[config.mk]
export PLATFORM = ihp-sg13g2
export DESIGN_NAME = shared_reg_arbiter
export DESIGN_NICKNAME = d
export VERILOG_FILES = /design/src/rtl/shared_reg_arbiter.sv
export SDC_FILE = /design/constraint.sdc
export NUM_CORES = 1
export LEC_CHECK = 0
export ABC_CLOCK_PERIOD_IN_PS = 2000
export BUFFER_PORTS_ARGS = -buffer_cell sg13g2_buf_2
export CAP_MARGIN = 10
export CORE_UTILIZATION = 30
export DETAILED_ROUTE_END_ITERATION = 7
export PLACE_DENSITY = 0.49
export SYNTH_ARGS = -nofsm -noshare
export SYNTH_HDL_FRONTEND = slang
export SYNTH_SLANG_ARGS = --single-unit
[constraint.sdc]
create_clock -name clk -period 2 [get_ports clk]
set_clock_uncertainty 0.15 [all_clocks]
set_input_delay 0.2 -clock clk [delete_from_list [all_inputs] [get_ports clk]]
set_output_delay 0.2 -clock clk [all_outputs]
set_load 0.05 [all_outputs]
[src/rtl/shared_reg_arbiter.sv]
`default_nettype none
// ============================================================================
//  Module   : shared_reg_arbiter
//  Purpose  : Round-robin arbiter that lets NUM_REQ producers share a single
//             DATA_W-bit register. At most one write commits per clock; the
//             winner receives a registered one-cycle acknowledge.
//  Ports    : clk, rst      - clock, synchronous active-high reset
//             clr           - synchronous clear of the shared register
//                             (beats any write, requests stay pending)
//             req[N]        - level write requests
//             wdata[N*W]    - packed write data, requester i at [i*W +: W]
//             ack[N]        - registered one-hot/zero commit pulse
//             q, q_valid    - shared register contents and its valid flag
//             last_id       - index of requester that produced q
//             wr_count      - committed writes since reset (wrapping)
//  Revision : 1.0 - initial release
// ============================================================================
module shared_reg_arbiter #(
    parameter int NUM_REQ = 4,
    parameter int DATA_W  = 8,
    parameter int CNT_W   = 16
) (
    input  logic                         clk,
    input  logic                         rst,
    input  logic                         clr,
    input  logic [NUM_REQ-1:0]           req,
    input  logic [NUM_REQ*DATA_W-1:0]    wdata,
    output logic [NUM_REQ-1:0]           ack,
    output logic [DATA_W-1:0]            q,
    output logic                         q_valid,
    output logic [$clog2(NUM_REQ)-1:0]   last_id,
    output logic [CNT_W-1:0]             wr_count
);

    localparam int              ID_W  = $clog2(NUM_REQ);
    localparam logic [ID_W:0]   c_NUM = (ID_W+1)'(NUM_REQ);

    logic [NUM_REQ-1:0]  r_ack;
    logic [DATA_W-1:0]   r_q;
    logic                r_q_valid;
    logic [ID_W-1:0]     r_last_id;
    logic [CNT_W-1:0]    r_wr_count;
    logic [ID_W-1:0]     r_ptr;

    logic [NUM_REQ-1:0]  w_elig;
    logic                w_found;
    logic [ID_W-1:0]     w_win;
    logic [ID_W:0]       w_idx;
    logic [ID_W:0]       w_win_p1;
    logic [ID_W-1:0]     w_ptr_nxt;
    logic [NUM_REQ-1:0]  w_onehot;
    logic [DATA_W-1:0]   w_wdata_win;

    // A requester acked last cycle sits out one cycle so it can drop req
    // after seeing ack without being granted twice for one write.
    assign w_elig = req & ~r_ack;

    // Rotating priority search: offsets 0..N-1 from ptr, modulo NUM_REQ.
    always_comb begin
        w_found = 1'b0;
        w_win   = '0;
        w_idx   = '0;
        for (int k = 0; k < NUM_REQ; k++) begin
            w_idx = {1'b0, r_ptr} + (ID_W+1)'(k);
            if (w_idx >= c_NUM) begin
                w_idx = w_idx - c_NUM;
            end
            if (!w_found && w_elig[w_idx[ID_W-1:0]]) begin
                w_found = 1'b1;
                w_win   = w_idx[ID_W-1:0];
            end
        end
    end

    // Pointer moves just past the winner so it gets lowest priority next.
    always_comb begin
        w_win_p1  = {1'b0, w_win} + (ID_W+1)'(1);
        w_ptr_nxt = w_win_p1[ID_W-1:0];
        if (w_win_p1 == c_NUM) begin
            w_ptr_nxt = '0;
        end
    end

    // Winner's data slice and one-hot ack vector.
    always_comb begin
        w_onehot    = '0;
        w_wdata_win = '0;
        for (int i = 0; i < NUM_REQ; i++) begin
            if (w_win == ID_W'(i)) begin
                w_onehot[i] = 1'b1;
                w_wdata_win = wdata[i*DATA_W +: DATA_W];
            end
        end
    end

    always_ff @(posedge clk) begin
        if (rst) begin
            r_ack      <= '0;
            r_q        <= '0;
            r_q_valid  <= 1'b0;
            r_last_id  <= '0;
            r_wr_count <= '0;
            r_ptr      <= '0;
        end else if (clr) begin
            // Clear wins over any write; last_id, ptr and count hold.
            r_ack      <= '0;
            r_q        <= '0;
            r_q_valid  <= 1'b0;
        end else if (w_found) begin
            r_ack      <= w_onehot;
            r_q        <= w_wdata_win;
            r_q_valid  <= 1'b1;
            r_last_id  <= w_win;
            r_wr_count <= r_wr_count + CNT_W'(1);
            r_ptr      <= w_ptr_nxt;
        end else begin
            r_ack      <= '0;
        end
    end

    assign ack      = r_ack;
    assign q        = r_q;
    assign q_valid  = r_q_valid;
    assign last_id  = r_last_id;
    assign wr_count = r_wr_count;

endmodule
`default_nettype wire
==> results of run 1 <==
==> layout by cell type, fill, tap and decap left out, types with 6 or more instances in the layout <==
cell / netlist / routed
a21oi_1: 8 / 8
a22oi_1: 6 / 6
and2_1: 7 / 7
buf_1: 2 / 9
buf_2: 4 / 69
buf_4: 1 / 9
dfrbpq_1: 33 / 33
inv_1: 7 / 14
nand2_1: 10 / 10
nand3_1: 10 / 10
nand4_1: 7 / 7
nor2_1: 21 / 21
o21ai_1: 13 / 13
tiehi: 1 / 33
xnor2_1: 6 / 6
xor2_1: 9 / 9
==> where the power goes <==
group | internal (mW) | switching (mW) | total [mW]
Combinational | 0.116 | 0.138 | 0.254
Sequential | 0.929 | 0.0136 | 0.942
Clock | 0.175 | 0.168 | 0.343
Total | 1.22 | 0.320 | 1.54
==> state kept, by name, summed over array words and instances (netlist names) <==
register and cells:
r_ptr 2, q 8, q_valid 1, ack 4
wr_count 16, last_id 2
==> routing by layer <==
layer	vias to the layer above	wire [microns]	global-route usage
Metal2	695	3940	0.127
Metal3	15	3070	0.0827
Metal4	0	55	0
Metal5	-	0	0
Metal1	882	-	-
==> critical path: stages (launching register included) <==
cell and delay, ns:
dfrbpq_1 0.23, inv_1 0.14, nand3_1 0.14, nand4_1 0.09, buf_1 0.24, mux4_1 0.29
mux2_1 0.11, and2_1 0.07
==> final cells by class <==
class / instances / area, sq um / share of cell area
clock buffers: 9 / 131 / 0.0301
flip-flops and latches: 33 / 1620 / 0.372
tie cells: 33 / 240 / 0.0552
inverters: 7 / 38.1 / 0.00878
clock inverters: 7 / 38.1 / 0.00878
repair buffers: 78 / 691 / 0.159
multi-input cells: 139 / 1590 / 0.366
==> cell families after synthesis <==
kind of cell | synth area share
simple gates | 0.233
compound gates | 0.0836
other cells | 0.00216
xor+xnor | 0.0648
mux | 0.0907
flops | 0.481
buf+inv | 0.0443
==> per-stage QoR <==
stage          cells  cell area, sq um  setup WS [ns]  hold WS (ns)  power [mW]
2_1_floorplan    220              3590          0.479         0.173        1.15
3_3_place_gp     290              4170          0.346         0.147        1.21
3_5_place_dp     290              4170          0.354         0.142        1.21
4_1_cts          306              4340          0.423        0.0269        1.56
5_1_grt          306              4340          0.313        0.0262        1.61
6_report         306              4340          0.420        0.0435        1.54
==> worst max path at each step <==
stage                          startpoint                 to  cells past startpoint
finish              r_ptr[1]$_SDFFE_PP0P_  q[5]$_SDFFE_PP0P_                      7
global route        r_ptr[1]$_SDFFE_PP0P_  q[5]$_SDFFE_PP0P_                      7
CTS                 r_ptr[1]$_SDFFE_PP0P_  q[5]$_SDFFE_PP0P_                      7
detailed placement                 req[2]  q[6]$_SDFFE_PP0P_                      8
global placement                   req[0]  q[5]$_SDFFE_PP0P_                      8
floorplan               ack[2]$_SDFF_PP0_  q[6]$_SDFFE_PP0P_                      8
==> run metrics, run 1 <==
worst-skew pair later-pin latency=between 0.2 and 0.25 ns; CTS HTree Levels=3; DR iter-0 viols=49; top cells by area, synth=dfrbpq_1 (48%), mux4_1 (4.5%), nor2_1 (4.5%); Worst Reg2Reg Path Length in Cells=7; Root Buffer=buf_4; first-pass GRT wire length=approximately 11 mm; hold_buf cts=0; max-fanout violation count=0; Critical Path AT=1.55 ns; final setup fails=0; Critical R2R Launch=r_ptr[1]$_SDFFE_PP0P_; Wirelength per Cell=23.1 microns; Tightest Pin Transition=0.336 ns; type of the tightest min-delay check=in2reg; Vias=1592; r2r endpoint=q[5]$_SDFFE_PP0P_; ys flop type=dfrbpq_1; Vias per Instance=5.20; Detailed Routing Iterations Pass 1=4; Clock Sinks=33; final period utilization=0.790; Synth Area per Inst=17.9 sq um; Req. time, crit path=1.97 ns; Synth Instances=188; Max Slew Vio Count=0; crit end category=flip-flop; synthesis-stage register bit count=33; Clock Tree Buf Depth=2; area of the core=0.0107 sq mm; fmax=633 MHz; Overflow after GRT=0; Leak=approximately 410 nW; final WL=roughly 7 mm; NumNets Final=340; Ys Warns=1; Hold EP=q[4]$_SDFFE_PP0P_; Chip Width=141 microns; worst-path maximum fanout=8; Hold Fails Final Rpt=0; vias in the first global route=1692; DP HPWL=between 5 and 6 mm; ANT cells=0; top cell type's share of synthesized area=0.481; R2R Setup Slk=~0.42 ns; initial antenna violation count=0; fin crit period=between 1.5 and 2 ns; CP Class=reg2reg; die height=141 microns; Yosys cell types=34; row count=27; RSZ-0062 raised after global routing=no; commonest cells in the netlist=dfrbpq_1 (33), nor2_1 (21), o21ai_1 (13), nand2_1 (10), nand3_1 (10); # DRC=0; Max-slew headroom=0.866; status=finished, final reports clean; Initial Util=0.313; most instantiated library cell after synthesis=dfrbpq_1; Critical Path Start Type=flip-flop; maximum vdd drop=just over 3000 uV; maxcap violations=0; Worst-path clk slew=0.04 ns; share of cells above drive strength 1=0.301; largest net degree at the start of global routing=9; Tot GR Track Use=0.0511; Tapcell Cnt=0; CTS tree=built; sequential area share after synthesis=0.481; PD cells=355 mW/mm^2; area leader, netlist=dfrbpq_1; Antenna Violating Nets Remaining=0; post_cts resized=0; Final Wtd Congestion=0.481; Fin Setup TNS=0 ns; IO Count=70; post-CTS setup buffer count=0; P&R area growth vs syn=29.2%; fill cell count=712; Cell Area, Synth=around 0.0034 sq mm; hold path depth=3; DIE AREA=0.0198 sq mm; port bufs=69; Util after Layout=0.405; CTS buffer count=9; Hold Crit Start=wdata[20]
Note: power is estimated with default switching activity, not from simulation.
==> inputs of run 2 (changes only) <==
--- a/config.mk
+++ b/config.mk
@@ -5,12 +5,12 @@
 export SDC_FILE = /design/constraint.sdc
 export NUM_CORES = 1
 export LEC_CHECK = 0
-export ABC_CLOCK_PERIOD_IN_PS = 2000
+export ABC_CLOCK_PERIOD_IN_PS = 1340
 export BUFFER_PORTS_ARGS = -buffer_cell sg13g2_buf_2
 export CAP_MARGIN = 10
 export CORE_UTILIZATION = 30
 export DETAILED_ROUTE_END_ITERATION = 7
-export PLACE_DENSITY = 0.49
+export PLACE_DENSITY = 0.51
 export SYNTH_ARGS = -nofsm -noshare
 export SYNTH_HDL_FRONTEND = slang
 export SYNTH_SLANG_ARGS = --single-unit
==> constraint.sdc (replaced) <==
create_clock -name clk -period 1.34 [get_ports clk]
set_clock_uncertainty 0.15 [all_clocks]
set_input_delay 0.134 -clock clk [delete_from_list [all_inputs] [get_ports clk]]
set_output_delay 0.134 -clock clk [all_outputs]
set_load 0.05 [all_outputs]
==> run metrics, run 2 (synthesis gave the netlist of run 1 again) <==
status=finished, violations left; failing checks=negative setup slack; R2R Setup Slk=-0.02 ns; Hold Fails Final Rpt=0; hold path depth=3; Critical R2R Launch=wr_count[10]$_SDFFE_PP0P_; port bufs=69; CP top delay family=simple AND/OR/NAND/NOR gates; Max Slew Vio Count=0; Max stage delay cell, worst path=nor4_2; fill cell count=689; Hold Crit Start=wdata[23]; Worst Reg2Reg Path Length in Cells=8; largest net degree at the start of global routing=9; worst-path maximum fanout=3; critical path, cell by cell=and2_1 -> nand4_1 -> nor4_2 -> buf_1 -> buf_2 -> nand2_2 -> xor2_1 -> nor2_1; commonest non-fill, non-tap cell in the layout=buf_2; Req. time, crit path=1.29 ns; Vias=1735; Largest stage delay, worst path=about 0.22 ns; Detailed Routing Iterations Pass 1=4; Clock Sinks=33; Chip Width=141 microns; vias in the first global route=1836; area of the core=around 0.011 sq mm; IO Count=70; DR iter-0 viols=50; Clock Tree Buf Depth=2; Tightest Pin Transition=~0.26 ns; Critical Path AT=around 1.3 ns; Largest register FFs=16; row count=27; Tapcell Cnt=0; most frequent cells in the layout=buf_2 (75), buf_1 (45), tiehi (33); CTS HTree Levels=3; Leak=between 300 and 400 nW; Wirelength per Cell=21.6 microns; first-pass GRT wire length=11.6 mm; r2r endpoint=wr_count[13]$_SDFFE_PP0P_; Design Power=2.41 mW; die height=141 microns; fmax=734 MHz; NumNets Final=393; maximum vdd drop=3810 uV; Util after Layout=0.465; Final Wtd Congestion=approximately 0.48; Max-slew headroom=0.895; Antenna Violating Nets Remaining=0; share of cells above drive strength 1=0.373; PD cells=~480 mW/mm^2; CTS buffer count=9; type of the tightest min-delay check=in2reg; DIE AREA=~0.020 sq mm; final worst slack=-0.0228 ns; Register Area=approximately 0.0016 sq mm; Overflow after GRT=0; Tot GR Track Use=0.0540; crit end category=flip-flop; maxcap violations=0; Top Usage Layer GRT=Metal2; final period utilization=1.02; initial antenna violation count=0; worst-skew pair later-pin latency=0.23 ns; ANT cells=0; grt Metal2 use=0.131; Root Buffer=buf_4; # DRC=0; Multi-input gate area=0.00166 sq mm; CP Class=reg2reg; Buf/Inv on CP=2; Worst-path clk slew=around 0.040 ns; Initial Util=0.313; RSZ-0062 raised after global routing=yes; CTS tree=built; Metal3 Usage GRT=0.0899; Hold EP=q[7]$_SDFFE_PP0P_; Metal4 usage=0; max-fanout violation count=0; DP HPWL=between 6 and 7 mm; final setup fails=3; Vias per Instance=4.83; final WL=about 7.8 mm; Critical Path Start Type=flip-flop; fin crit period=1.36 ns; P&R area growth vs syn=48.4%
## run 2: changes by cell type in the layout (fill, tap and decap cells not counted), moves of 5 or more
cell and delta:
buf_2 +6, buf_1 +36, nand2_1 -5, dfrbpq_1 -14, dfrbpq_2 +14, nand2_2 +5
## run 2: area by class of cell
| type | instances | area share |
|---|---|---|
| Sequential cell | 33 | 0.329 |
| Clock inverter | 7 | 0.00764 |
| Inverter | 7 | 0.00800 |
| Tie cell | 33 | 0.0480 |
| Multi-Input combinational cell | 139 | 0.332 |
| Clock buffer | 9 | 0.0262 |
| Timing Repair Buffer | 131 | 0.249 |
## run 2: repair_timing
action | CTS | global route
gates cloned | 0 | 0
pin swaps | 2 | 25
resized for setup | 1 | 20
hold buffers | 4 | 0
setup buffers | 3 | 18
endpoints found under the hold margin | 8 | 0
setup endpoints to repair | 7 | 24
## run 2: through the flow
stage	hold WS (ns)	cell area, sq um	instances	setup slack, ns	setup TNS [ns]
global placement	0.142	4500	322	-0.0330	-0.143
floorplan	0.112	3620	220	-0.0497	-0.0497
global route	0.0104	4990	359	-0.164	-0.856
CTS	0.00708	4760	345	0.000424	0
finish	0.0264	4990	359	-0.0228	-0.0462
detailed placement	0.140	4500	322	-0.0433	-0.173
## run 2: where the power goes
part           switching [mW]  internal, mW  total [mW]
Clock                   0.260         0.262       0.522
Sequential             0.0170          1.39        1.41
Combinational           0.238         0.247       0.485
Total                   0.515          1.90        2.41
## run 2: worst max path at each step
| stage | start | to | slack [ns] | cells after the start |
|---|---|---|---|---|
| 2_1_floorplan | ack[0]$_SDFF_PP0_ | q[6]$_SDFFE_PP0P_ | -0.05 | 8 |
| 3_3_place_gp | req[1] | q[0]$_SDFFE_PP0P_ | -0.03 | 9 |
| 3_5_place_dp | req[1] | q[0]$_SDFFE_PP0P_ | -0.04 | 9 |
| 4_1_cts | wr_count[2]$_SDFFE_PP0P_ | wr_count[11]$_SDFFE_PP0P_ | 0.0004 | 7 |
| 5_1_grt | wr_count[10]$_SDFFE_PP0P_ | wr_count[13]$_SDFFE_PP0P_ | -0.16 | 8 |
| 6_report | wr_count[10]$_SDFFE_PP0P_ | wr_count[13]$_SDFFE_PP0P_ | -0.02 | 8 |
## run 2: metal layers
layer	routed length, microns	part of all wire
Metal5	0	0
Metal2	4390	0.57
Metal3	3330	0.43
Metal4	42	0.0054
## run 2: worst register-to-register path, stage by stage (launching register included)
cell,delay [ns]
dfrbpq_2,0.20
and2_1,0.10
nand4_1,0.14
nor4_2,0.22
buf_1,0.12
buf_2,0.08
nand2_2,0.05
xor2_1,0.10
nor2_1,0.07
==> inputs of run 3 (changes only) <==
--- a/config.mk
+++ b/config.mk
@@ -8,9 +8,10 @@
 export ABC_CLOCK_PERIOD_IN_PS = 1340
 export BUFFER_PORTS_ARGS = -buffer_cell sg13g2_buf_2
 export CAP_MARGIN = 10
-export CORE_UTILIZATION = 30
+export CORE_UTILIZATION = 47
+export CTS_BUF_LIST = sg13g2_buf_8
 export DETAILED_ROUTE_END_ITERATION = 7
-export PLACE_DENSITY = 0.51
+export PLACE_DENSITY = 0.75
 export SYNTH_ARGS = -nofsm -noshare
 export SYNTH_HDL_FRONTEND = slang
 export SYNTH_SLANG_ARGS = --single-unit
==> run metrics, run 3 (synthesis gave the netlist of run 1 again) <==
vias in the first global route=1763; Largest stage delay, worst path=0.19 ns; Vias=1736; Overflow after GRT=0; Max Slew Vio Count=0; sequential group share of total power=0.530; final period utilization=1.01; max-fanout violation count=0; CP Class=reg2reg; final WL=7.39 mm; Worst Reg2Reg Path Length in Cells=7; Hold EP=wr_count[0]$_SDFFE_PP0P_; Metal2 wire length=4.20 mm; fill cell count=around 350; worst-path maximum fanout=7; Worst-path clk slew=about 0.03 ns; Clock Sinks=33; critical path, cell by cell=nor2b_2 -> a21o_1 -> nand4_1 -> buf_8 -> mux4_1 -> mux2_1 -> and2_1; Largest register FFs=16; first-pass GRT wire length=approximately 11 mm; Wirelength per Cell=21.9 microns; Placement Setup Slack=-0.0605 ns; r2r endpoint=q[1]$_SDFFE_PP0P_; Hold Crit Start=rst; hold path depth=2; most frequent cells in the layout=buf_2 (74), tiehi (33), buf_1 (31); # DRC=0; Tapcell Cnt=0; NumNets Final=372; maxcap violations=0; DR iter-0 viols=81; Antenna Violating Nets Remaining=0; Tightest Pin Transition=0.302 ns; P&R area growth vs syn=42.9%; ANT cells=0; DP HPWL=5.91 mm; Vias per Instance=5.14; R2R Setup Slk=-0.02 ns; Critical Path Start Type=flip-flop; wire length on Metal4=169 microns; die height=approximately 120 microns; row count=21; sw frac=0.204; largest net degree at the start of global routing=9; crit end category=flip-flop; P_int=2.12 mW; Chip Width=120 microns; status=finished, violations left; routed wl Metal3=3.02 mm; CTS buffer count=9; Root Buffer=buf_8; failing checks=negative setup slack; maximum vdd drop=3750 uV; Initial Util=0.504; initial antenna violation count=0; PD cells=roughly 550 mW/mm^2; IO Count=70; final worst slack=-0.0192 ns; Critical Path AT=1.26 ns; fmax=736 MHz; commonest non-fill, non-tap cell in the layout=buf_2; Req. time, crit path=1.24 ns; Detailed Routing Iterations Pass 1=4; fin crit period=1.36 ns; RSZ-0062 raised after global routing=yes; CTS HTree Levels=3; Tot GR Track Use=0.0729; type of the tightest min-delay check=in2reg; Max stage delay cell, worst path=dfrbpq_2; combinational share of power=0.169; clock share of power=0.301; Clock Tree Buf Depth=2; final setup fails=1; share of cells above drive strength 1=0.379; worst-skew pair later-pin latency=0.17 ns; Net Sw Power=between 0.5 and 0.6 mW; Critical R2R Launch=ack[1]$_SDFF_PP0_; Fin Setup TNS=-0.0192 ns; Max-slew headroom=0.879; Leak=142 nW; DIE AREA=0.0143 sq mm; CTS tree=built; Final Wtd Congestion=0.479; port bufs=69; Util after Layout=0.720; area of the core=around 0.0067 sq mm; hold_buf cts=0; Hold Fails Final Rpt=0
[run 3: timing repair]
| item | 4_1_cts | 5_1_grt |
|---|---|---|
| gates cloned | 0 | 0 |
| resized for setup | 1 | 15 |
| endpoints found under the setup margin | 3 | 23 |
| pin swaps | 2 | 15 |
| setup buffers | 5 | 9 |
[run 3: how the worst max path moves through the flow]
stage / from / to / slack [ns] / cells past startpoint
after detailed placement: req[1] / q[1]$_SDFFE_PP0P_ / -0.06 / 8
after CTS: ack[0]$_SDFF_PP0_ / q[1]$_SDFFE_PP0P_ / -0.01 / 7
final: ack[1]$_SDFF_PP0_ / q[1]$_SDFFE_PP0P_ / -0.02 / 7
after global placement: req[1] / wr_count[5]$_SDFFE_PP0P_ / -0.002 / 9
after global routing: ack[1]$_SDFF_PP0_ / q[1]$_SDFFE_PP0P_ / -0.07 / 7
after floorplan: ack[0]$_SDFF_PP0_ / q[6]$_SDFFE_PP0P_ / -0.05 / 8
[run 3: worst max-delay path, delay by kind of cell, from the launching register on]
family          cells  cell delay (ns)
buf+inv             1             0.14
mux                 2             0.29
flops               1             0.19
simple gates        3             0.34
compound gates      1             0.12
[run 3: layout make-up]
| cell class | count | area [sq um] | share of cell area |
|---|---|---|---|
| flip-flops and latches | 33 | 1640 | 0.342 |
| multi-input cells | 139 | 1630 | 0.340 |
| repair buffers | 110 | 996 | 0.207 |
| tie cells | 33 | 240 | 0.0499 |
| clock buffers | 9 | 212 | 0.0442 |
| inverters | 7 | 39.9 | 0.00831 |
| clock inverters | 7 | 38.1 | 0.00793 |
[run 3: per-stage QoR]
stage | power (mW) | instance area (sq um) | hold slack (ns) | cells
final | 2.66 | 4800 | 0.0112 | 338
after detailed placement | 1.84 | 4390 | 0.145 | 309
after global routing | 2.76 | 4800 | 0.0156 | 338
after global placement | 1.83 | 4390 | 0.140 | 309
after floorplan | 1.72 | 3620 | 0.112 | 220
after CTS | 2.64 | 4680 | 0.00321 | 330
[run 3: layer usage]
layer / vias to the layer above / global-route usage / share of wire
Metal1: 945 / - / -
Metal2: 751 / 0.196 / 0.57
Metal3: 40 / 0.106 / 0.41
Metal4: 0 / 0.000333 / 0.023
Metal5: - / 0 / 0
[run 3: power groups by stage]
stage / sequential (mW) / combinational [mW] / clock (mW)
4_1_cts: 1.41 / 0.423 / 0.811
3_5_place_dp: 1.42 / 0.414 / 0
2_1_floorplan: 1.48 / 0.235 / 0
3_3_place_gp: 1.42 / 0.408 / 0
5_1_grt: 1.42 / 0.486 / 0.855
6_report: 1.41 / 0.450 / 0.802
